==> src/rtl/prewish_debounce_n_pkg.sv <==
`default_nettype none
// ============================================================================
// Module   : prewish_debounce_n_pkg
// Brief    : Shared command opcodes and report-byte layout for the debouncer.
// Revision : 1.0 - initial release
// ============================================================================
package prewish_debounce_n_pkg;

  localparam int c_DAT_W           = 8;
  localparam int c_REPORT_FLAG_BIT = 7;
  localparam int c_MAX_BUTTONS     = 7;

  typedef enum logic [c_DAT_W-1:0] {
    CMD_QUERY   = 8'h00,
    CMD_ENABLE  = 8'h01,
    CMD_DISABLE = 8'h02
  } cmd_e;

endpackage
`default_nettype wire

==> src/rtl/prewish_debounce_chan.sv <==
`default_nettype none
// ============================================================================
// Module   : prewish_debounce_chan
// Brief    : One button channel: two-flop synchroniser, tick-qualified
//            disagreement counter and debounced state.
// Revision : 1.0 - initial release
// ============================================================================
module prewish_debounce_chan #(
  parameter int STABLE_TICKS = 4
) (
  input  logic clk,
  input  logic rst,
  input  logic i_tick,
  input  logic i_button,
  output logic o_state,
  output logic o_flip
);

  localparam int                 c_CNT_W    = $clog2(STABLE_TICKS + 1);
  localparam logic [c_CNT_W-1:0] c_CNT_LAST = c_CNT_W'(STABLE_TICKS - 1);

  logic               r_meta;
  logic               r_sync;
  logic               r_state;
  logic [c_CNT_W-1:0] r_count;
  logic               w_disagree;
  logic               w_flip;

  always_ff @(posedge clk or posedge rst) begin
    if (rst) begin
      r_meta <= 1'b0;
      r_sync <= 1'b0;
    end else begin
      r_meta <= i_button;
      r_sync <= r_meta;
    end
  end

  assign w_disagree = r_sync ^ r_state;
  // Flip on the tick that would bring the count up to STABLE_TICKS.
  assign w_flip     = i_tick & w_disagree & (r_count == c_CNT_LAST);

  always_ff @(posedge clk or posedge rst) begin
    if (rst) begin
      r_state <= 1'b0;
      r_count <= '0;
    end else if (i_tick) begin
      if (w_flip) begin
        r_state <= ~r_state;
        r_count <= '0;
      end else if (w_disagree) begin
        r_count <= r_count + c_CNT_W'(1);
      end else begin
        r_count <= '0;
      end
    end
  end

  assign o_state = r_state;
  assign o_flip  = w_flip;

endmodule
`default_nettype wire

==> src/rtl/prewish_debounce_n.sv <==
`default_nettype none
// ============================================================================
// Module   : prewish_debounce_n
// Brief    : N-channel button debouncer with shared sample prescaler and a
//            strobe/byte command interface for queries and change reports.
// Revision : 1.0 - initial release
// ============================================================================
module prewish_debounce_n
  import prewish_debounce_n_pkg::*;
#(
  parameter int NUM_BUTTONS   = 3,
  parameter int PRESCALE_BITS = 17,
  parameter int STABLE_TICKS  = 4
) (
  input  logic                   CLK_I,
  input  logic                   RST_I,
  input  logic [NUM_BUTTONS-1:0] i_button,
  input  logic                   STB_I,
  input  logic [c_DAT_W-1:0]     DAT_I,
  output logic                   STB_O,
  output logic [c_DAT_W-1:0]     DAT_O,
  output logic                   o_alive
);

  logic [PRESCALE_BITS-1:0] r_prescale;
  logic [7:0]               r_tick_cnt;
  logic                     r_alive;
  logic                     r_report_en;
  logic                     r_stb;
  logic [c_DAT_W-1:0]       r_dat;

  logic                     w_tick;
  logic [NUM_BUTTONS-1:0]   w_state_vec;
  logic [NUM_BUTTONS-1:0]   w_flip_vec;
  logic [NUM_BUTTONS-1:0]   w_next_vec;
  logic [c_MAX_BUTTONS-1:0] w_vec_pad;
  logic                     w_query;
  logic                     w_report;
  logic                     w_emit;

  // Prescaler wraps naturally from all-ones to zero.
  assign w_tick = &r_prescale;

  always_ff @(posedge CLK_I or posedge RST_I) begin
    if (RST_I) begin
      r_prescale <= '0;
    end else begin
      r_prescale <= r_prescale + PRESCALE_BITS'(1);
    end
  end

  always_ff @(posedge CLK_I or posedge RST_I) begin
    if (RST_I) begin
      r_tick_cnt <= 8'd0;
      r_alive    <= 1'b0;
    end else if (w_tick) begin
      r_tick_cnt <= r_tick_cnt + 8'd1;
      if (r_tick_cnt == 8'hFF) begin
        r_alive <= ~r_alive;
      end
    end
  end

  for (genvar g = 0; g < NUM_BUTTONS; g++) begin : g_chan
    prewish_debounce_chan #(
      .STABLE_TICKS (STABLE_TICKS)
    ) u_chan (
      .clk      (CLK_I),
      .rst      (RST_I),
      .i_tick   (w_tick),
      .i_button (i_button[g]),
      .o_state  (w_state_vec[g]),
      .o_flip   (w_flip_vec[g])
    );
  end

  // Reports and queries carry the vector as it stands after this edge.
  always_comb begin
    w_next_vec                     = w_state_vec ^ w_flip_vec;
    w_vec_pad                      = '0;
    w_vec_pad[NUM_BUTTONS-1:0]     = w_next_vec;
  end

  assign w_query  = STB_I && (DAT_I == CMD_QUERY);
  assign w_report = r_report_en && (|w_flip_vec);
  assign w_emit   = w_query || w_report;

  always_ff @(posedge CLK_I or posedge RST_I) begin
    if (RST_I) begin
      r_report_en <= 1'b1;
    end else if (STB_I) begin
      if (DAT_I == CMD_ENABLE) begin
        r_report_en <= 1'b1;
      end else if (DAT_I == CMD_DISABLE) begin
        r_report_en <= 1'b0;
      end
    end
  end

  always_ff @(posedge CLK_I or posedge RST_I) begin
    if (RST_I) begin
      r_stb <= 1'b0;
      r_dat <= '0;
    end else begin
      r_stb <= w_emit;
      if (w_emit) begin
        r_dat[c_REPORT_FLAG_BIT]   <= w_report;
        r_dat[c_MAX_BUTTONS-1:0]   <= w_vec_pad;
      end
    end
  end

  assign STB_O   = r_stb;
  assign DAT_O   = r_dat;
  assign o_alive = r_alive;

endmodule
`default_nettype wire
==> config.mk <==
export PLATFORM = asap7
export DESIGN_NAME = prewish_debounce_n
export DESIGN_NICKNAME = d
export VERILOG_FILES = /design/src/rtl/prewish_debounce_n_pkg.sv /design/src/rtl/prewish_debounce_chan.sv /design/src/rtl/prewish_debounce_n.sv
export SDC_FILE = /design/constraint.sdc
export NUM_CORES = 1
export LEC_CHECK = 0
export BUFFER_PORTS_ARGS = -buffer_cell BUFx2_ASAP7_75t_R
export CAP_MARGIN = 20
export CORE_UTILIZATION = 63
export CORNER = TC
export DETAILED_ROUTE_END_ITERATION = 8
export GPL_TIMING_DRIVEN = 0
export HOLD_SLACK_MARGIN = 15.0
export PLACE_DENSITY = 0.85
export SLEW_MARGIN = 20
export SYNTH_ARGS = -nofsm -noshare
export SYNTH_HDL_FRONTEND = slang
export SYNTH_HIERARCHICAL = 1
export SYNTH_MINIMUM_KEEP_SIZE = 0
export SYNTH_SLANG_ARGS = --single-unit
==> constraint.sdc <==
# times in ps, capacitances in fF
create_clock -name CLK_I -period 600 [get_ports CLK_I]
set_input_delay 60 -clock CLK_I [delete_from_list [all_inputs] [get_ports CLK_I]]
set_output_delay 60 -clock CLK_I [all_outputs]
set_load 10 [all_outputs]
==> asap7_excerpts/config.mk <==
# Some lines of asap7/config.mk
# The design's config.mk overrides what is set with ?=.
export DONT_USE_CELLS          = *x1p*_ASAP7* *xp*_ASAP7*
export DONT_USE_CELLS          += SDF* ICG*
export PLACE_DENSITY ?= 0.60
export MIN_ROUTING_LAYER       ?= M2
export MIN_CLK_ROUTING_LAYER   ?= M4
export MAX_ROUTING_LAYER       ?= M7
==> asap7_excerpts/tech.lef <==
# Some lines of asap7/lef/asap7_tech_1x_201209.lef
LAYER M1
  TYPE ROUTING ;
  DIRECTION VERTICAL ;
  PITCH 0.036 ;
  WIDTH 0.018 ;
END M1
LAYER M2
  TYPE ROUTING ;
  DIRECTION HORIZONTAL ;
  WIDTH 0.018 ;
  PITCH 0.045 0.036 ;
END M2
LAYER M3
  TYPE ROUTING ;
  DIRECTION VERTICAL ;
  PITCH 0.036 ;
  WIDTH 0.018 ;
END M3
LAYER M4
  TYPE ROUTING ;
  DIRECTION HORIZONTAL ;
  PITCH 0.048 ;
  WIDTH 0.024 ;
END M4
LAYER M5
  TYPE ROUTING ;
  DIRECTION VERTICAL ;
  PITCH 0.048 ;
  WIDTH 0.024 ;
END M5
LAYER M6
  TYPE ROUTING ;
  DIRECTION HORIZONTAL ;
  PITCH 0.064 ;
  WIDTH 0.032 ;
END M6
LAYER M7
  TYPE ROUTING ;
  DIRECTION VERTICAL ;
  PITCH 0.064 ;
  WIDTH 0.032 ;
  TYPE ROUTING ;
  DIRECTION VERTICAL ;
END M7
# Some lines of asap7/lef/asap7sc7p5t_28_R_1x_220121a.lef
SITE asap7sc7p5t
  CLASS CORE ;
  SIZE 0.054 BY 0.270 ;
END asap7sc7p5t
==> asap7_excerpts/setRC.tcl <==
# Some lines of asap7/setRC.tcl
# Resistance in kohm and capacitance in fF, per um of wire. Final timing uses extracted values instead.
set_layer_rc -layer M2 -resistance 4.62311E-02 -capacitance 1.84542E-01
set_layer_rc -layer M3 -resistance 3.63251E-02 -capacitance 1.53955E-01
set_layer_rc -layer M4 -resistance 2.03083E-02 -capacitance 1.89434E-01
set_layer_rc -layer M5 -resistance 1.93005E-02 -capacitance 1.71593E-01
set_layer_rc -layer M6 -resistance 1.18619E-02 -capacitance 1.76146E-01
set_layer_rc -layer M7 -resistance 1.25311E-02 -capacitance 1.47030E-01
set_wire_rc -signal -resistance 3.23151E-02 -capacitance 1.73323E-01
set_wire_rc -clock -resistance 5.13971E-02 -capacitance 1.44549E-01
==> asap7_excerpts/cells.lib <==
/* Excerpt of the cell library that the flow read, with its values unchanged. Cells: for some kinds
   of gate, the type with the most total area after synthesis of run 1. It also covers part of the
   worst setup path after synthesis of run 1. Delay tables are given for some arcs of that path, cut
   to the rows and columns near its slews and loads. Further tables are examples, with their first
   few index points only. Units and nominal conditions, the same in each file, are given once.
   Everything else is left out. */
/* asap7/lib/NLDM/asap7sc7p5t_INVBUF_RVT_TT_nldm_220122.lib.gz */
library (asap7sc7p5t_INVBUF_RVT_TT_nldm_211120) {
  delay_model : table_lookup;
  capacitive_load_unit (1,ff);
  leakage_power_unit : "1pW";
  time_unit : "1ps";
  voltage_unit : "1V";
  input_threshold_pct_fall : 50;
  input_threshold_pct_rise : 50;
  nom_temperature : 25;
  nom_voltage : 0.7;
  output_threshold_pct_fall : 50;
  output_threshold_pct_rise : 50;
  slew_lower_threshold_pct_fall : 10;
  slew_lower_threshold_pct_rise : 10;
  slew_upper_threshold_pct_fall : 90;
  slew_upper_threshold_pct_rise : 90;
  operating_conditions (PVT_0P7V_25C) {
    process : 1;
    temperature : 25;
    voltage : 0.7;
  }
  cell (INVx1_ASAP7_75t_R) {
    area : 0.04374;
    leakage_power () {
      value : 51.1588;
    }
    pin (Y) {
      direction : output;
      function : "!A";
      max_capacitance : 46.08;
    }
    pin (A) {
      direction : input;
      capacitance : 0.619928;
    }
  }
}
/* asap7/lib/NLDM/asap7sc7p5t_SEQ_RVT_TT_nldm_220123.lib */
library (asap7sc7p5t_SEQ_RVT_TT_nldm_220123) {
  lu_table_template (delay_template_7x7) {
    variable_1 : input_net_transition;
    variable_2 : total_output_net_capacitance;
  }
  power_lut_template (passive_power_template_7x1) {
    variable_1 : input_transition_time;
  }
  cell (DFFASRHQNx1_ASAP7_75t_R) {
    area : 0.37908;
    leakage_power () {
      value : 288.555;
    }
    pin (QN) {
      direction : output;
      function : "IQN";
      max_capacitance : 46.08;
      timing () {
        related_pin : "CLK";
        timing_sense : non_unate;
        timing_type : rising_edge;
        cell_fall (delay_template_7x7) {
          index_1 ("5, 10");
          index_2 ("2.88, 5.76");
          values ( \
            "67.2161, 80.6453", \
            "68.9454, 82.3745" \
          );
        }
      }
    }
    pin (CLK) {
      direction : input;
      capacitance : 0.462899;
      internal_power () {
        when : "(!D * !RESETN * !SETN * !QN)";
        rise_power (passive_power_template_7x1) {
          index_1 ("5, 10, 20");
          values ( \
            "0.267014, 0.264108, 0.259228" \
          );
        }
      }
    }
    pin (D) {
      direction : input;
      capacitance : 0.561679;
    }
    pin (RESETN) {
      direction : input;
      capacitance : 0.73979;
    }
    pin (SETN) {
      direction : input;
      capacitance : 1.07945;
    }
    ff (IQN,IQNN) {
      clear : "!SETN";
      clocked_on : "CLK";
      next_state : "!D";
      preset : "!RESETN";
    }
  }
}
/* asap7/lib/NLDM/asap7sc7p5t_SIMPLE_RVT_TT_nldm_211120.lib.gz */
library (asap7sc7p5t_SIMPLE_RVT_TT_nldm_211120) {
  lu_table_template (delay_template_7x7_x1) {
    variable_1 : input_net_transition;
    variable_2 : total_output_net_capacitance;
  }
  cell (NAND2x1_ASAP7_75t_R) {
    area : 0.08748;
    pin (Y) {
      direction : output;
      function : "(!A) + (!B)";
      max_capacitance : 46.08;
      timing () {
        related_pin : "A";
        timing_sense : negative_unate;
        timing_type : combinational;
        cell_rise (delay_template_7x7_x1) {
          index_1 ("10, 20, 40");
          index_2 ("1.44, 2.88");
          values ( \
            "15.154, 20.9162", \
            "18.7545, 24.5881", \
            "25.3203, 32.1452" \
          );
        }
      }
    }
    pin (A) {
      direction : input;
      capacitance : 0.990183;
    }
    pin (B) {
      direction : input;
      capacitance : 0.990331;
    }
  }
  cell (NOR2x1_ASAP7_75t_R) {
    area : 0.08748;
    pin (Y) {
      direction : output;
      function : "(!A * !B)";
      max_capacitance : 46.08;
      timing () {
        related_pin : "A";
        timing_sense : negative_unate;
        timing_type : combinational;
        cell_rise (delay_template_7x7_x1) {
          index_1 ("20, 40");
          index_2 ("11.52, 23.04");
          values ( \
            "56.1423, 100.93", \
            "61.6119, 106.296" \
          );
        }
      }
    }
    pin (A) {
      direction : input;
      capacitance : 1.00136;
    }
    pin (B) {
      direction : input;
      capacitance : 1.01718;
    }
  }
  cell (OR3x1_ASAP7_75t_R) {
    area : 0.08748;
    leakage_power () {
      value : 98.7865;
    }
    pin (Y) {
      direction : output;
      function : "(A) + (B) + (C)";
      max_capacitance : 46.08;
    }
    pin (A) {
      direction : input;
      capacitance : 0.591509;
    }
    pin (B) {
      direction : input;
      capacitance : 0.553062;
    }
    pin (C) {
      direction : input;
      capacitance : 0.553348;
    }
  }
  cell (OR5x1_ASAP7_75t_R) {
    area : 0.11664;
    pin (Y) {
      direction : output;
      function : "(A) + (B) + (C) + (D) + (E)";
      max_capacitance : 46.08;
      timing () {
        related_pin : "E";
        timing_sense : positive_unate;
        timing_type : combinational;
        cell_fall (delay_template_7x7_x1) {
          index_1 ("20, 40, 80");
          index_2 ("2.88, 5.76");
          values ( \
            "60.2208, 72.0801", \
            "63.4548, 75.3126", \
            "68.4875, 80.4544" \
          );
        }
      }
    }
    pin (A) {
      direction : input;
      capacitance : 0.516661;
    }
    pin (B) {
      direction : input;
      capacitance : 0.469667;
    }
    pin (C) {
      direction : input;
      capacitance : 0.468006;
    }
    pin (D) {
      direction : input;
      capacitance : 0.468636;
    }
    pin (E) {
      direction : input;
      capacitance : 0.505944;
    }
  }
  cell (XOR2x2_ASAP7_75t_R) {
    area : 0.16038;
    leakage_power () {
      value : 239.295;
    }
    pin (Y) {
      direction : output;
      function : "(A * !B) + (!A * B)";
      max_capacitance : 92.16;
    }
    pin (A) {
      direction : input;
      capacitance : 0.920837;
    }
    pin (B) {
      direction : input;
      capacitance : 0.972031;
    }
  }
}
### The excerpt's cells in the synthesized netlist of run 1

Cells by type
* DFFASRHQNx1: count 50, area of all instances 18.954 um^2
* XOR2x2: count 20, area of all instances 3.208 um^2
* OR3x1: count 17, area of all instances 1.487 um^2
* INVx1: count 31, area of all instances 1.356 um^2
* NOR2x1: count 4, area of all instances 0.350 um^2
* OR5x1: count 3, area of all instances 0.350 um^2
* NAND2x1: count 2, area of all instances 0.175 um^2
* other types (19): count 83, area of all instances 8.384 um^2
* total: count 210, area of all instances 34.263 um^2

### Slew, load and delay along the worst setup path after synthesis of run 1

No wires, ideal clock.

* kind: reg2reg
* clock arrival at the launching flip-flop: 0.0 ps

Arc by arc
* DFFASRHQNx1: pins CLK to QN, edges rise to fall, input slew 0.0 ps, fanout 5, load 3.53 fF, arc delay 68.5 ps, arrival at the output 68.5 ps
* OR5x1: pins E to Y, edges fall to fall, input slew 42.3 ps, fanout 5, load 3.59 fF, arc delay 66.7 ps, arrival at the output 135.2 ps
* OR3x2: pins B to Y, edges fall to fall, input slew 36.2 ps, fanout 6, load 4.43 fF, arc delay 49.4 ps, arrival at the output 184.6 ps
* NOR2x1: pins A to Y, edges fall to rise, input slew 25.1 ps, fanout 19, load 12.32 fF, arc delay 60.6 ps, arrival at the output 245.3 ps
* AND5x1: pins A to Y, edges rise to rise, input slew 108.8 ps, fanout 2, load 1.38 fF, arc delay 57.6 ps, arrival at the output 302.9 ps
* OR3x1: pins C to Y, edges rise to rise, input slew 23.9 ps, fanout 2, load 1.39 fF, arc delay 22.9 ps, arrival at the output 325.8 ps
* NAND2x1: pins B to Y, edges rise to fall, input slew 15.8 ps, fanout 4, load 2.58 fF, arc delay 15.4 ps, arrival at the output 341.2 ps
* NAND2x1: pins A to Y, edges fall to rise, input slew 20.8 ps, fanout 4, load 2.23 fF, arc delay 22.2 ps, arrival at the output 363.4 ps
* AO21x1: pins A1 to Y, edges rise to rise, input slew 28.2 ps, fanout 1, load 0.56 fF, arc delay 20.6 ps, arrival at the output 384.0 ps

* arrival: 384.0 ps
* required time: 580.9 ps
* slack: 196.9 ps

==> results.md, run 1 <==
- Overflow after GRT: 0
- Sum Neg Setup Slack: 0 ps
- Fraction of layout cells with a size suffix above 1: 29.8%
- Leakage: 0.0286 µW
- Global-route wire length before repair: 769 µm
- Die Outline Area: 87.9 µm²
- Mapped cell area: 34.3 µm²
- Data arrival time at the worst-slack endpoint: 485 ps
- Unrepaired setup endpoints after global routing: false
- CP Max Fanout: 19
- I/O pin total: 24
- Final Hold Violating Endpoints: 0
- Global placement routability congestion: 0.539
- TritonCTS clock tree: built
- Final count of pins violating max slew: 0
- Register clock-pin slew on the reported worst setup and hold paths: 42 ps
- Via count of the first global-routing pass: 1858
- Number of synthesized register bits: 50
- Port Buf Inserts: 19
- Antenna Violating Nets Remaining: 0
- Final setup vio count: 0
- Number of remaining DRC errors: 0
- Clock tree sinks: 50
- Headroom to the max-slew limit: 57.1%
- Maximum clock frequency: 2240 MHz
- Post-Route WL: 440 µm
- First drt pass iteration count: 4
- Via count: 2038
- Number of buffers added for setup after CTS: 0
- Total number of H-tree levels: 2
- Avg Synthesized Cell Area: 0.163 µm²
- Depth of the worst hold-timing path: 2
- Clock buffer depth: 2
- Hold WC Path Type: in -> reg
- Number of core rows: 27
- Required time worst endpoint: 640 ps
- Power per cell area: 2700 nW/µm²
- Overall global routing resource usage: 6.68%
- Number of antenna cells inserted: 0
- Status: finished, final reports clean
- Pin count of the biggest net entering global routing: 20
- Total power of the final layout: 110 µW
- Top cell type's share of synthesized area: 55.3%
- Setup slack on the worst flop-to-flop path: 154 ps
- M3 WL post-DR: 221 µm
- Max-cap viol count: 0
- Total core area: 53.5 µm²
- WL M2: 163 µm
- Yosys warnings: 35
- Count of cell types in the netlist: 26
- Clock latency of the later-clocked register in the worst-skew pair: 56 ps
- Tmin final: 446 ps
- Period Utilization, post-route: 74.3%
- Number of cells produced by synthesis: 210
- Sort of element at the end of the critical path: flop
- Leading cell types by total area after synthesis: DFFASRHQNx1_ASAP7_75t_R (55%), XOR2x2_ASAP7_75t_R (9.4%), OR3x1_ASAP7_75t_R (4.3%)
- X dimension of the die: 9.37 µm
- Cell type contributing the most total cell area after synthesis: DFFASRHQNx1_ASAP7_75t_R
- R2R cell count: 8
- Relative area change from synthesis to final layout: 18.9%
- Clock buffer count from CTS: 5
- Effective utilization at floorplan: 64.0%
- Worst-margin pin slew: 137 ps
- Detail Route M4 WL: 41 µm
- Vertical extent of the die: 9.37 µm
- Via/cell ratio: 5.84
- Maximum resistive drop on vdd: 0.000822 V
- Detailed Place HPWL: 344 µm
- Sequential area share after synthesis: 55.3%
- DR iter-0 viols: 21
- Crit path launch type: flop
- Worst Setup Path Type: reg -> reg
- Post-DR wirelength/cell: 1.26 µm
- Post-route clock skew: 5.91 ps
- Fin nets: 308
- Master cell of the clock root buffer: BUFx2_ASAP7_75t_R
-- layout by cell type, fill, tap and decap left out, drive strengths merged, types with 3 or more instances in the layout --
master,synthesis,final
AND2,6,6
AND3,9,9
AND4,3,3
AND5,6,6
AO21,6,6
AOI21,3,3
BUF,5,40
DFFASRHQN,50,50
INV,31,32
NOR2,4,4
OA21,8,8
OAI21,7,7
OR2,5,5
OR3,21,21
OR4,10,10
OR5,3,3
TIEHI,4,50
TIELO,1,4
XOR2,23,23
-- cells in the mapped netlist --
| cell type | number |
|---|---|
| OR2x2_ASAP7_75t_R | 5 |
| NOR2x1_ASAP7_75t_R | 4 |
| AOI21x1_ASAP7_75t_R | 3 |
| OR3x1_ASAP7_75t_R | 17 |
| AO22x1_ASAP7_75t_R | 1 |
| BUFx2_ASAP7_75t_R | 4 |
| OR5x1_ASAP7_75t_R | 3 |
| OAI21x1_ASAP7_75t_R | 7 |
| OA21x2_ASAP7_75t_R | 8 |
| BUFx6f_ASAP7_75t_R | 1 |
| OR4x1_ASAP7_75t_R | 10 |
| XOR2x1_ASAP7_75t_R | 3 |
| AND2x2_ASAP7_75t_R | 6 |
| TIEHIx1_ASAP7_75t_R | 4 |
| AND4x2_ASAP7_75t_R | 3 |
| XNOR2x1_ASAP7_75t_R | 1 |
| NAND2x1_ASAP7_75t_R | 2 |
| OR3x2_ASAP7_75t_R | 4 |
| AND5x1_ASAP7_75t_R | 6 |
| AO21x1_ASAP7_75t_R | 6 |
| INVx1_ASAP7_75t_R | 31 |
| TIELOx1_ASAP7_75t_R | 1 |
| DFFASRHQNx1_ASAP7_75t_R | 50 |
| XOR2x2_ASAP7_75t_R | 20 |
| XNOR2x2_ASAP7_75t_R | 1 |
| AND3x1_ASAP7_75t_R | 9 |
-- where the power goes --
part	switching (µW)	total (µW)	leakage [µW]	internal [µW]
clock network	28.7	41.2	0.000554	12.5
logic	7.47	10.8	0.0206	3.33
registers	0.362	58.1	0.00746	57.8
total	36.5	110	0.0286	73.6
-- cell families after synthesis --
family	count (synthesis)	share of synthesized area, %
AO/OA/AOI/OAI	25	7.70
buffers and inverters	36	5.23
AND/OR/NAND/NOR	69	19.2
flip-flops	50	55.3
other	5	0.638
XOR/XNOR	25	11.9
-- layer usage --
| metal | GRT usage, % | part of all wire [%] | vias up |
|---|---|---|---|
| M7 | 0 | 0 | - |
| M2 | 15.0 | 37 | 1123 |
| M4 | 2.63 | 9.3 | 14 |
| M5 | 2.35 | 3.2 | 0 |
| M6 | 0 | 0 | 0 |
| M1 | - | - | 805 |
| M3 | 12.9 | 50 | 96 |
-- worst paths after layout --
path / start / endpoint
setup / recovery: r_prescale[0] / DAT_O[0]
hold / removal: DAT_I[0] / r_report_en
setup reg to reg: r_prescale[0] / DAT_O[0]
hold reg to reg: g_chan[2].u_chan/r_meta / g_chan[2].u_chan/r_sync
max in group asynchronous: RST_I / r_report_en
min in group asynchronous: RST_I / g_chan[0].u_chan/o_state
-- through the flow --
| stage | cell area (µm²) | instances | worst slack, ps | utilization, % | hold WS [ps] |
|---|---|---|---|---|---|
| 2_1_floorplan | 36.4 | 259 | 197 | - | 46.6 |
| 3_3_place_gp | 39.4 | 332 | 167 | 73.5 | 46.7 |
| 3_5_place_dp | 39.7 | 334 | 164 | 74.1 | 47.4 |
| 4_1_cts | 40.8 | 349 | 155 | 76.1 | 19.4 |
| 5_1_grt | 40.8 | 349 | 138 | 76.1 | 16.6 |
| 6_report | 40.8 | 349 | 154 | 76.1 | 20.5 |
-- registers in the layout, summed over array words and instances (netlist names) --
signal and flops:
STB_O 1, g_chan.u_chan/o_state 3, DAT_O 4, g_chan.u_chan/r_sync 3, r_report_en 1, g_chan.u_chan/r_meta 3
o_alive 1, r_tick_cnt 8, g_chan.u_chan/r_count 9, r_prescale 17
-- cell type report --
type	count	area, µm²
inverter	31	1.36
tap	54	1.57
tie	54	2.36
fill	275	12.8
clock buffer	7	0.510
buffer	5	0.437
timing repair buffer	28	2.19
clock inverter	1	0.0729
sequential	50	19.0
multi-input combinational	119	13.3
-- what timing repair did --
| action | 4_1_cts | 5_1_grt |
|---|---|---|
| endpoints found under the hold margin | 21 | 0 |
| gates resized for setup | 0 | 0 |
| hold buffers | 7 | 0 |
-- worst max-delay path, stage by stage (launching register included) --
cell and delay, ps:
DFFASRHQNx1_ASAP7_75t_R 84, OR5x1_ASAP7_75t_R 69, OR3x2_ASAP7_75t_R 52, NOR2x1_ASAP7_75t_R 69, AND5x1_ASAP7_75t_R 63, OR3x1_ASAP7_75t_R 23
NAND2x1_ASAP7_75t_R 17, NAND2x1_ASAP7_75t_R 25, AO21x1_ASAP7_75t_R 22
No activity file was read; power rests on OpenSTA's default activity.
==> run 2, diff against run 1 <==
--- a/config.mk
+++ b/config.mk
@@ -5,14 +5,15 @@
 export SDC_FILE = /design/constraint.sdc
 export NUM_CORES = 1
 export LEC_CHECK = 0
+export ABC_AREA = 1
 export BUFFER_PORTS_ARGS = -buffer_cell BUFx2_ASAP7_75t_R
 export CAP_MARGIN = 20
-export CORE_UTILIZATION = 63
+export CORE_UTILIZATION = 54
 export CORNER = TC
 export DETAILED_ROUTE_END_ITERATION = 8
 export GPL_TIMING_DRIVEN = 0
 export HOLD_SLACK_MARGIN = 15.0
-export PLACE_DENSITY = 0.85
+export PLACE_DENSITY = 0.78
 export SLEW_MARGIN = 20
 export SYNTH_ARGS = -nofsm -noshare
 export SYNTH_HDL_FRONTEND = slang
==> constraint.sdc (replaced) <==
# times in ps, capacitances in fF
create_clock -name CLK_I -period 370 [get_ports CLK_I]
set_input_delay 37 -clock CLK_I [delete_from_list [all_inputs] [get_ports CLK_I]]
set_output_delay 37 -clock CLK_I [all_outputs]
set_load 10 [all_outputs]
==> run 2 against run 1 <==
  * Final area is 17% higher
  * Sequential share of layout area decreased by 6.8 points
  * Register-to-register slack worse by 130 ps
  * Critical endpoint is now DAT_O[2]
  * Clock skew is 0.44 ps higher
  * Non-clock buffer count increased by 18
  * Total power up 82%
  * Critical path type unchanged
  * Routed wire length up 16%
  * Core utilization is 8.9 points lower
  * Critical path depth grew 3
==> results.md, run 2 <==
- Status: finished, final reports clean
- Sw Ratio: 31.2%
- Via/cell ratio: 5.33
- Maximum resistive drop on vdd: 0.00133 V
- Top cell types by occurrence after synthesis: DFFASRHQNx1_ASAP7_75t_R (50), INVx1_ASAP7_75t_R (44), NOR2x1_ASAP7_75t_R (37), NAND2x1_ASAP7_75t_R (25), AOI21x1_ASAP7_75t_R (17)
- Beginning of the worst register-to-register path: r_prescale[1]
- Main combinational cell family by area after synthesis: simple AND/OR/NAND/NOR gates
- Avg Synthesized Cell Area: 0.149 µm²
- Placed Instances: 393
- Mapped cell area: 39.3 µm²
- Post-synthesis simple-gate area fraction: 25.5%
- Clock buffer count from CTS: 5
- Number of gates given a new drive strength after cts: 0
- Max-cap viol count: 0
- Endpoint of the most critical register-to-register path: DAT_O[2]
- Master cell of the clock root buffer: BUFx2_ASAP7_75t_R
- Part of the power in combinational logic: 9.6%
- Clock network fraction of design power: 42.3%
- Post-synthesis async set-or-reset flop share: 100%
- X dimension of the die: 10.5 µm
- Share of power burned in registers: 48.1%
- Relative area change from synthesis to final layout: 21.3%
- Most used cells in the layout excluding fill and tap cells: DFFASRHQNx1_ASAP7_75t_R (50), TIEHIx1_ASAP7_75t_R (50), INVx1_ASAP7_75t_R (43), BUFx2_ASAP7_75t_R (43), NOR2x1_ASAP7_75t_R (36)
- Sequential area share after synthesis: 48.2%
- Pre-CTS WS: -16.9 ps
- Data arrival time at the worst-slack endpoint: 387 ps
- Yosys warnings: 35
- Setup slack on the worst flop-to-flop path: 21 ps
- Vertical extent of the die: 10.5 µm
- R2R cell count: 11
- Global placement routability congestion: 0.539
- Antenna Violating Nets Remaining: 0
- CP Max Fanout: 8
- Internal Dissipation: 138 µW
- Clock latency of the later-clocked register in the worst-skew pair: 57 ps
- Required time worst endpoint: 408 ps
- Via count: 2282
- Worst-margin pin slew: 142 ps
- Overflow after GRT: 0
- Worst Setup Path Type: reg -> reg
- Sort of element at the end of the critical path: flop
- Registers with the highest flip-flop counts: r_prescale x17, g_chan.u_chan/r_count x9, r_tick_cnt x8
- Final Hold Violating Endpoints: 0
- Leakage: 0.0347 µW
- Number of antenna cells inserted: 0
- Overall global routing resource usage: 6.27%
- Clock buffer depth: 2
- Fin util: 67.2%
- Unrepaired setup endpoints after global routing: false
- Hold WC Path Type: in -> async
- Tmin final: 349 ps
- Final count of pins violating max slew: 0
- Die Outline Area: 111 µm²
- XOR/XNOR share of the synthesized area: 8.68%
- I/O pin total: 24
- Sum Neg Setup Slack: 0 ps
- Global-route wire length before repair: 918 µm
- Post-DR wirelength/cell: 1.20 µm
- DR iter-0 viols: 28
- Leading cell types by total area after synthesis: DFFASRHQNx1_ASAP7_75t_R (48%), NOR2x1_ASAP7_75t_R (8.2%), NAND2x1_ASAP7_75t_R (5.6%)
- Register clock-pin slew on the reported worst setup and hold paths: 43 ps
- Port Buf Inserts: 19
- Top cell type's share of synthesized area: 48.2%
- Headroom to the max-slew limit: 55.6%
- Number of cells produced by synthesis: 263
- Total number of H-tree levels: 2
- Number of synthesized register bits: 50
- Count of cell types in the netlist: 26
- Detailed Place HPWL: 387 µm
- Clock tree sinks: 50
- Effective utilization at floorplan: 55.4%
- Cell type contributing the most total cell area after synthesis: DFFASRHQNx1_ASAP7_75t_R
- Final WS setup: 20.9 ps
- Final setup vio count: 0
- Non-filler instance count after layout: 428
- Fin nets: 379
- Adder-cell share of the synthesized area: 0%
- Register containing the most flip-flops in the final layout: r_prescale
- Compound-gate portion of the synthesized area: 10.3%
- Max FFs per register: 17
- Power dissipated by switching net loads: 62.4 µW
- Maximum clock frequency: 2860 MHz
- Number of remaining DRC errors: 0
- Critical path startpoint: r_prescale[1]
- First drt pass iteration count: 2
- Fraction of layout cells with a size suffix above 1: 30.1%
- Dominant cell by count in the synthesized netlist: DFFASRHQNx1_ASAP7_75t_R
- Crit path launch type: flop
- Commonest register cell after synthesis: DFFASRHQNx1_ASAP7_75t_R
- Period Utilization, post-route: 94.3%
- Power per cell area: 4190 nW/µm²
- TritonCTS clock tree: built
- Number of core rows: 31
- Pin count of the biggest net entering global routing: 33
- Total power of the final layout: 200 µW
- Post-Route WL: 512 µm
- Via count of the first global-routing pass: 2201
- Total core area: 71.0 µm²
- Post-route clock skew: 6.35 ps
-- run 2: cell types whose count changed in the layout (fill, tap and decap cells not counted), sizes merged, moves of 14 or more --
cell,previous run,this run
AOI21,3,17
BUF,40,59
NOR2,4,41
NAND2,2,34
INV,32,48
OR3,21,0
-- run 2: cell type report --
type                       instances  area, µm²
clock buffer                       8      0.816
tap                               62       1.81
tie                               54       2.36
timing repair buffer              46       3.54
multi-input combinational        155       17.5
sequential                        50       19.0
buffer                             5      0.437
fill                             390       23.3
inverter                          48       2.22
-- run 2: repair_timing --
action / 4_1_cts / 5_1_grt
hold endpoints to repair: 53 / 0
pin swaps: 0 / 1
hold buffers: 14 / 0
setup buffers: 3 / 10
setup endpoints to repair: 4 / 4
-- run 2: how the worst max path moves through the flow --
| stage | endpoint | cells after the start |
|---|---|---|
| floorplan | DAT_O[0] | 11 |
| global placement | DAT_O[2] | 11 |
| detailed placement | DAT_O[0] | 11 |
| CTS | DAT_O[0] | 11 |
| global route | DAT_O[2] | 11 |
| finish | DAT_O[2] | 11 |
-- run 2: power groups by stage --
stage,Combinational (µW),Clock [µW],Sequential (µW)
4_1_cts,19.0,86.2,96.2
3_5_place_dp,16.6,0,100
6_report,19.2,84.6,96.2
2_1_floorplan,12.9,0,99.9
3_3_place_gp,16.4,0,100
5_1_grt,20.4,90.6,96.3
-- run 2: layer usage --
metal	GRT usage (%)	wire (µm)	vias up
M7	0	0	-
M6	0	0	0
M5	1.95	11	0
M4	2.02	36	12
M3	12.6	260	79
M2	14.1	203	1264
M1	-	-	927
-- run 2: critical path, cell delays in order (launching register included) --
cell                     delay (ps)
DFFASRHQNx1_ASAP7_75t_R          75
NOR2x2_ASAP7_75t_R               26
NAND2x2_ASAP7_75t_R              25
NOR2x2_ASAP7_75t_R               24
NAND2x2_ASAP7_75t_R              24
NOR2x2_ASAP7_75t_R               26
NAND2x2_ASAP7_75t_R              26
NOR2x1_ASAP7_75t_R               19
OA31x2_ASAP7_75t_R               32
NOR2x2_ASAP7_75t_R               24
NAND2x1_ASAP7_75t_R              16
OAI21x1_ASAP7_75t_R               9
-- run 2: through the flow --
step / hold WS, ps / cell area, µm²
5_1_grt: 19.5 / 47.7
4_1_cts: 20.4 / 46.8
3_3_place_gp: 42.5 / 44.7
6_report: 20.7 / 47.7
2_1_floorplan: 26.6 / 41.5
3_5_place_dp: 42.5 / 44.7
-- run 2: kinds of logic (layout without fill, tap and decap cells) --
kind of cell	count (synthesis)	in the layout
AOI/OAI and AO/OA	35	35
and+or+nand+nor	99	99
buffers and inverters	53	107
other	5	54
xor gates and xnor gates	21	21
DFF	50	50
==> run 3, diff against run 2 <==
--- a/config.mk
+++ b/config.mk
@@ -17,6 +17,4 @@
 export SLEW_MARGIN = 20
 export SYNTH_ARGS = -nofsm -noshare
 export SYNTH_HDL_FRONTEND = slang
-export SYNTH_HIERARCHICAL = 1
-export SYNTH_MINIMUM_KEEP_SIZE = 0
 export SYNTH_SLANG_ARGS = --single-unit
==> run 3 against run 2 <==
  * Routed wire length shrank 10%
  * Highest routed layer unchanged
  * Synthesized cell count fell by 14%
  * Critical path depth shrank 2
  * Combinational power rose by 7%
  * Worst setup slack gained 46 ps
  * Critical endpoint is now STB_O
  * Largest power group unchanged
  * Critical path type unchanged
  * Clock-buffer cell count is the same
  * Cell count decreased by 11%
==> results.md, run 3 <==
- Minimum hold slack: 22.1 ps
- Number of cells produced by synthesis: 225
- Master cell of the clock root buffer: BUFx2_ASAP7_75t_R
- Avg Synthesized Cell Area: 0.164 µm²
- Overall global routing resource usage: 5.84%
- Unrepaired setup endpoints after global routing: false
- Effective utilization at floorplan: 55.4%
- I/O pin total: 24
- Overflow after GRT: 0
- Top cell types by occurrence after synthesis: DFFASRHQNx1_ASAP7_75t_R (50), INVx1_ASAP7_75t_R (39), NOR2x1_ASAP7_75t_R (22), XOR2x2_ASAP7_75t_R (20), NAND2x1_ASAP7_75t_R (12)
- Critical path startpoint: r_prescale[0]
- Dominant cell by count in the synthesized netlist: DFFASRHQNx1_ASAP7_75t_R
- Top cell type's share of synthesized area: 51.4%
- Sort of element at the end of the critical path: flop
- Registers with the highest flip-flop counts: r_prescale x17, g_chan.u_chan.r_count x9, r_tick_cnt x8
- First drt pass iteration count: 2
- Depth of the worst hold-timing path: 4
- Via/cell ratio: 5.18
- Final count of pins violating max slew: 0
- Tmin final: 303 ps
- Final Hold Violating Endpoints: 0
- Register clock-pin slew on the reported worst setup and hold paths: 41 ps
- Cell type contributing the most total cell area after synthesis: DFFASRHQNx1_ASAP7_75t_R
- Clock tree sinks: 50
- Number of gates given a new drive strength after cts: 0
- Number of buffers added for setup after CTS: 0
- Total number of H-tree levels: 2
- Worst-margin pin slew: 59.1 ps
- Global placement routability congestion: 0.521
- Setup slack on the worst flop-to-flop path: 67 ps
- Fin nets: 333
- Most used cells in the layout excluding fill and tap cells: DFFASRHQNx1_ASAP7_75t_R (50), TIEHIx1_ASAP7_75t_R (50), BUFx2_ASAP7_75t_R (43), INVx1_ASAP7_75t_R (38), NOR2x1_ASAP7_75t_R (22)
- Total core area: 66.5 µm²
- Post-synthesis async set-or-reset flop share: 100%
- Antenna Violating Nets Remaining: 0
- Pin count of the biggest net entering global routing: 25
- Count of cell types in the netlist: 27
- Number of antenna cells inserted: 0
- Power per cell area: 4490 nW/µm²
- Post-route clock skew: 5.88 ps
- Relative area change from synthesis to final layout: 21.1%
- Leading cell types by total area after synthesis: DFFASRHQNx1_ASAP7_75t_R (51%), XOR2x2_ASAP7_75t_R (8.7%), NOR2x1_ASAP7_75t_R (5.2%)
- Maximum clock frequency: 3300 MHz
- Number of core rows: 30
- Commonest register cell after synthesis: DFFASRHQNx1_ASAP7_75t_R
- Detailed Place HPWL: 359 µm
- Yosys warnings: 1
- Number of remaining DRC errors: 0
- Mapped cell area: 36.8 µm²
- Beginning of the worst register-to-register path: r_prescale[0]
- Port Buf Inserts: 19
- Die Outline Area: 105 µm²
- Post-DR wirelength/cell: 1.21 µm
- Number of synthesized register bits: 50
- Register containing the most flip-flops in the final layout: r_prescale
- Clock buffer count from CTS: 5
- Sum Neg Setup Slack: 0 ps
- TritonCTS clock tree: built
- Required time worst endpoint: 411 ps
- DR iter-0 viols: 33
- Sequential area share after synthesis: 51.4%
- Max-cap viol count: 0
- Fraction of layout cells with a size suffix above 1: 31.6%
- Leakage: 0.0317 µW
- Period Utilization, post-route: 82.0%
- Headroom to the max-slew limit: 81.5%
- Count of fill cells added during filler insertion: 333
- Final setup vio count: 0
- CP Max Fanout: 10
- Worst setup path endpoint: STB_O
- Clock buffer depth: 2
- Hold WC Path Type: in -> reg
- Max FFs per register: 17
- Vertical extent of the die: 10.3 µm
- Endpoint of the most critical register-to-register path: STB_O
- Data arrival time at the worst-slack endpoint: 344 ps
- X dimension of the die: 10.3 µm
- Crit path launch type: flop
- R2R cell count: 9
- Post-Route WL: 459 µm
- Global-route wire length before repair: 827 µm
- Clock latency of the later-clocked register in the worst-skew pair: 56 ps
- Number of buffers inserted by hold repair at cts: 14
- Via count: 1968
- Maximum resistive drop on vdd: 0.00162 V
- Status: finished, final reports clean
- Via count of the first global-routing pass: 1973
- Worst Setup Path Type: reg -> reg
==> run 3: changes by cell type after synthesis, moves of 3 or more <==
cell	delta
OR2x2_ASAP7_75t_R	-3
AO21x1_ASAP7_75t_R	+5
NOR2x1_ASAP7_75t_R	-15
INVx3_ASAP7_75t_R	-3
AOI21x1_ASAP7_75t_R	-13
INVx1_ASAP7_75t_R	-5
XNOR2x2_ASAP7_75t_R	-4
NAND2x1_ASAP7_75t_R	-13
XOR2x2_ASAP7_75t_R	+8
TIEHIx1_ASAP7_75t_R	-3
==> run 3: cell type report <==
class | instances | area, µm² | share of cell area (%)
plain buffers | 6 | 0.816 | 1.83
clock buffers | 8 | 0.816 | 1.83
inverters | 39 | 1.72 | 3.85
multi-input cells | 128 | 15.3 | 34.2
flip-flops and latches | 50 | 19.0 | 42.5
well taps | 60 | 1.75 | 3.92
tie cells | 54 | 2.36 | 5.29
repair buffers | 35 | 2.93 | 6.57
==> run 3: how the worst min path moves through the flow <==
stage / slack [ps] / end / start
2_1_floorplan: 27 / g_chan[0].u_chan.r_meta / i_button[0]
3_3_place_gp: 42 / g_chan[1].u_chan.r_meta / i_button[1]
3_5_place_dp: 42 / g_chan[1].u_chan.r_meta / i_button[1]
4_1_cts: 21 / r_report_en / STB_I
5_1_grt: 19 / g_chan[1].u_chan.r_meta / i_button[1]
6_report: 22 / r_report_en / STB_I
==> run 3: cells by family (layout without fill, tap and decap cells) <==
family / Yosys count / after routing / share of synthesized area (%)
compound gates: 27 / 27 / 7.87
xor+xnor: 26 / 26 / 11.5
buf+inv: 45 / 88 / 6.85
flops: 50 / 50 / 51.4
other cells: 2 / 54 / 0.237
simple gates: 75 / 75 / 22.1
==> run 3: metal layers <==
metal / global-route usage (%) / routed length, µm
M2: 12.0 / 165
M3: 12.5 / 249
M4: 1.80 / 27
M5: 2.22 / 16
M6: 0 / 0
M7: 0 / 0
==> run 3: per-stage QoR <==
stage	total power, µW	std cells	worst slack, ps	cell area [µm²]	utilization (%)
after floorplan	112	277	88.9	39.1	-
after global placement	115	356	76.4	42.3	63.6
after detailed placement	117	358	72.0	42.8	64.4
after CTS	202	380	67.1	44.6	67.1
after global routing	207	380	53.4	44.6	67.1
final	201	380	66.6	44.6	67.1
==> run 3: worst max-delay path, stage by stage, from the launching register on <==
cell and delay [ps]:
DFFASRHQNx1_ASAP7_75t_R 83, NOR2x2_ASAP7_75t_R 26, NAND2x2_ASAP7_75t_R 20, NOR2x2_ASAP7_75t_R 26
NAND2x2_ASAP7_75t_R 19, NOR2x2_ASAP7_75t_R 23, BUFx12f_ASAP7_75t_R 27, AND4x2_ASAP7_75t_R 34
OAI21x1_ASAP7_75t_R 14, NAND2x2_ASAP7_75t_R 12
==> run 3: where the power goes <==
part	total, µW	switching [µW]	leakage (µW)	internal (µW)
clock	84.2	47.4	0.000955	36.8
combinational	20.5	13.2	0.0232	7.27
sequential	95.9	0.702	0.00753	95.1
total	200	61.3	0.0317	139
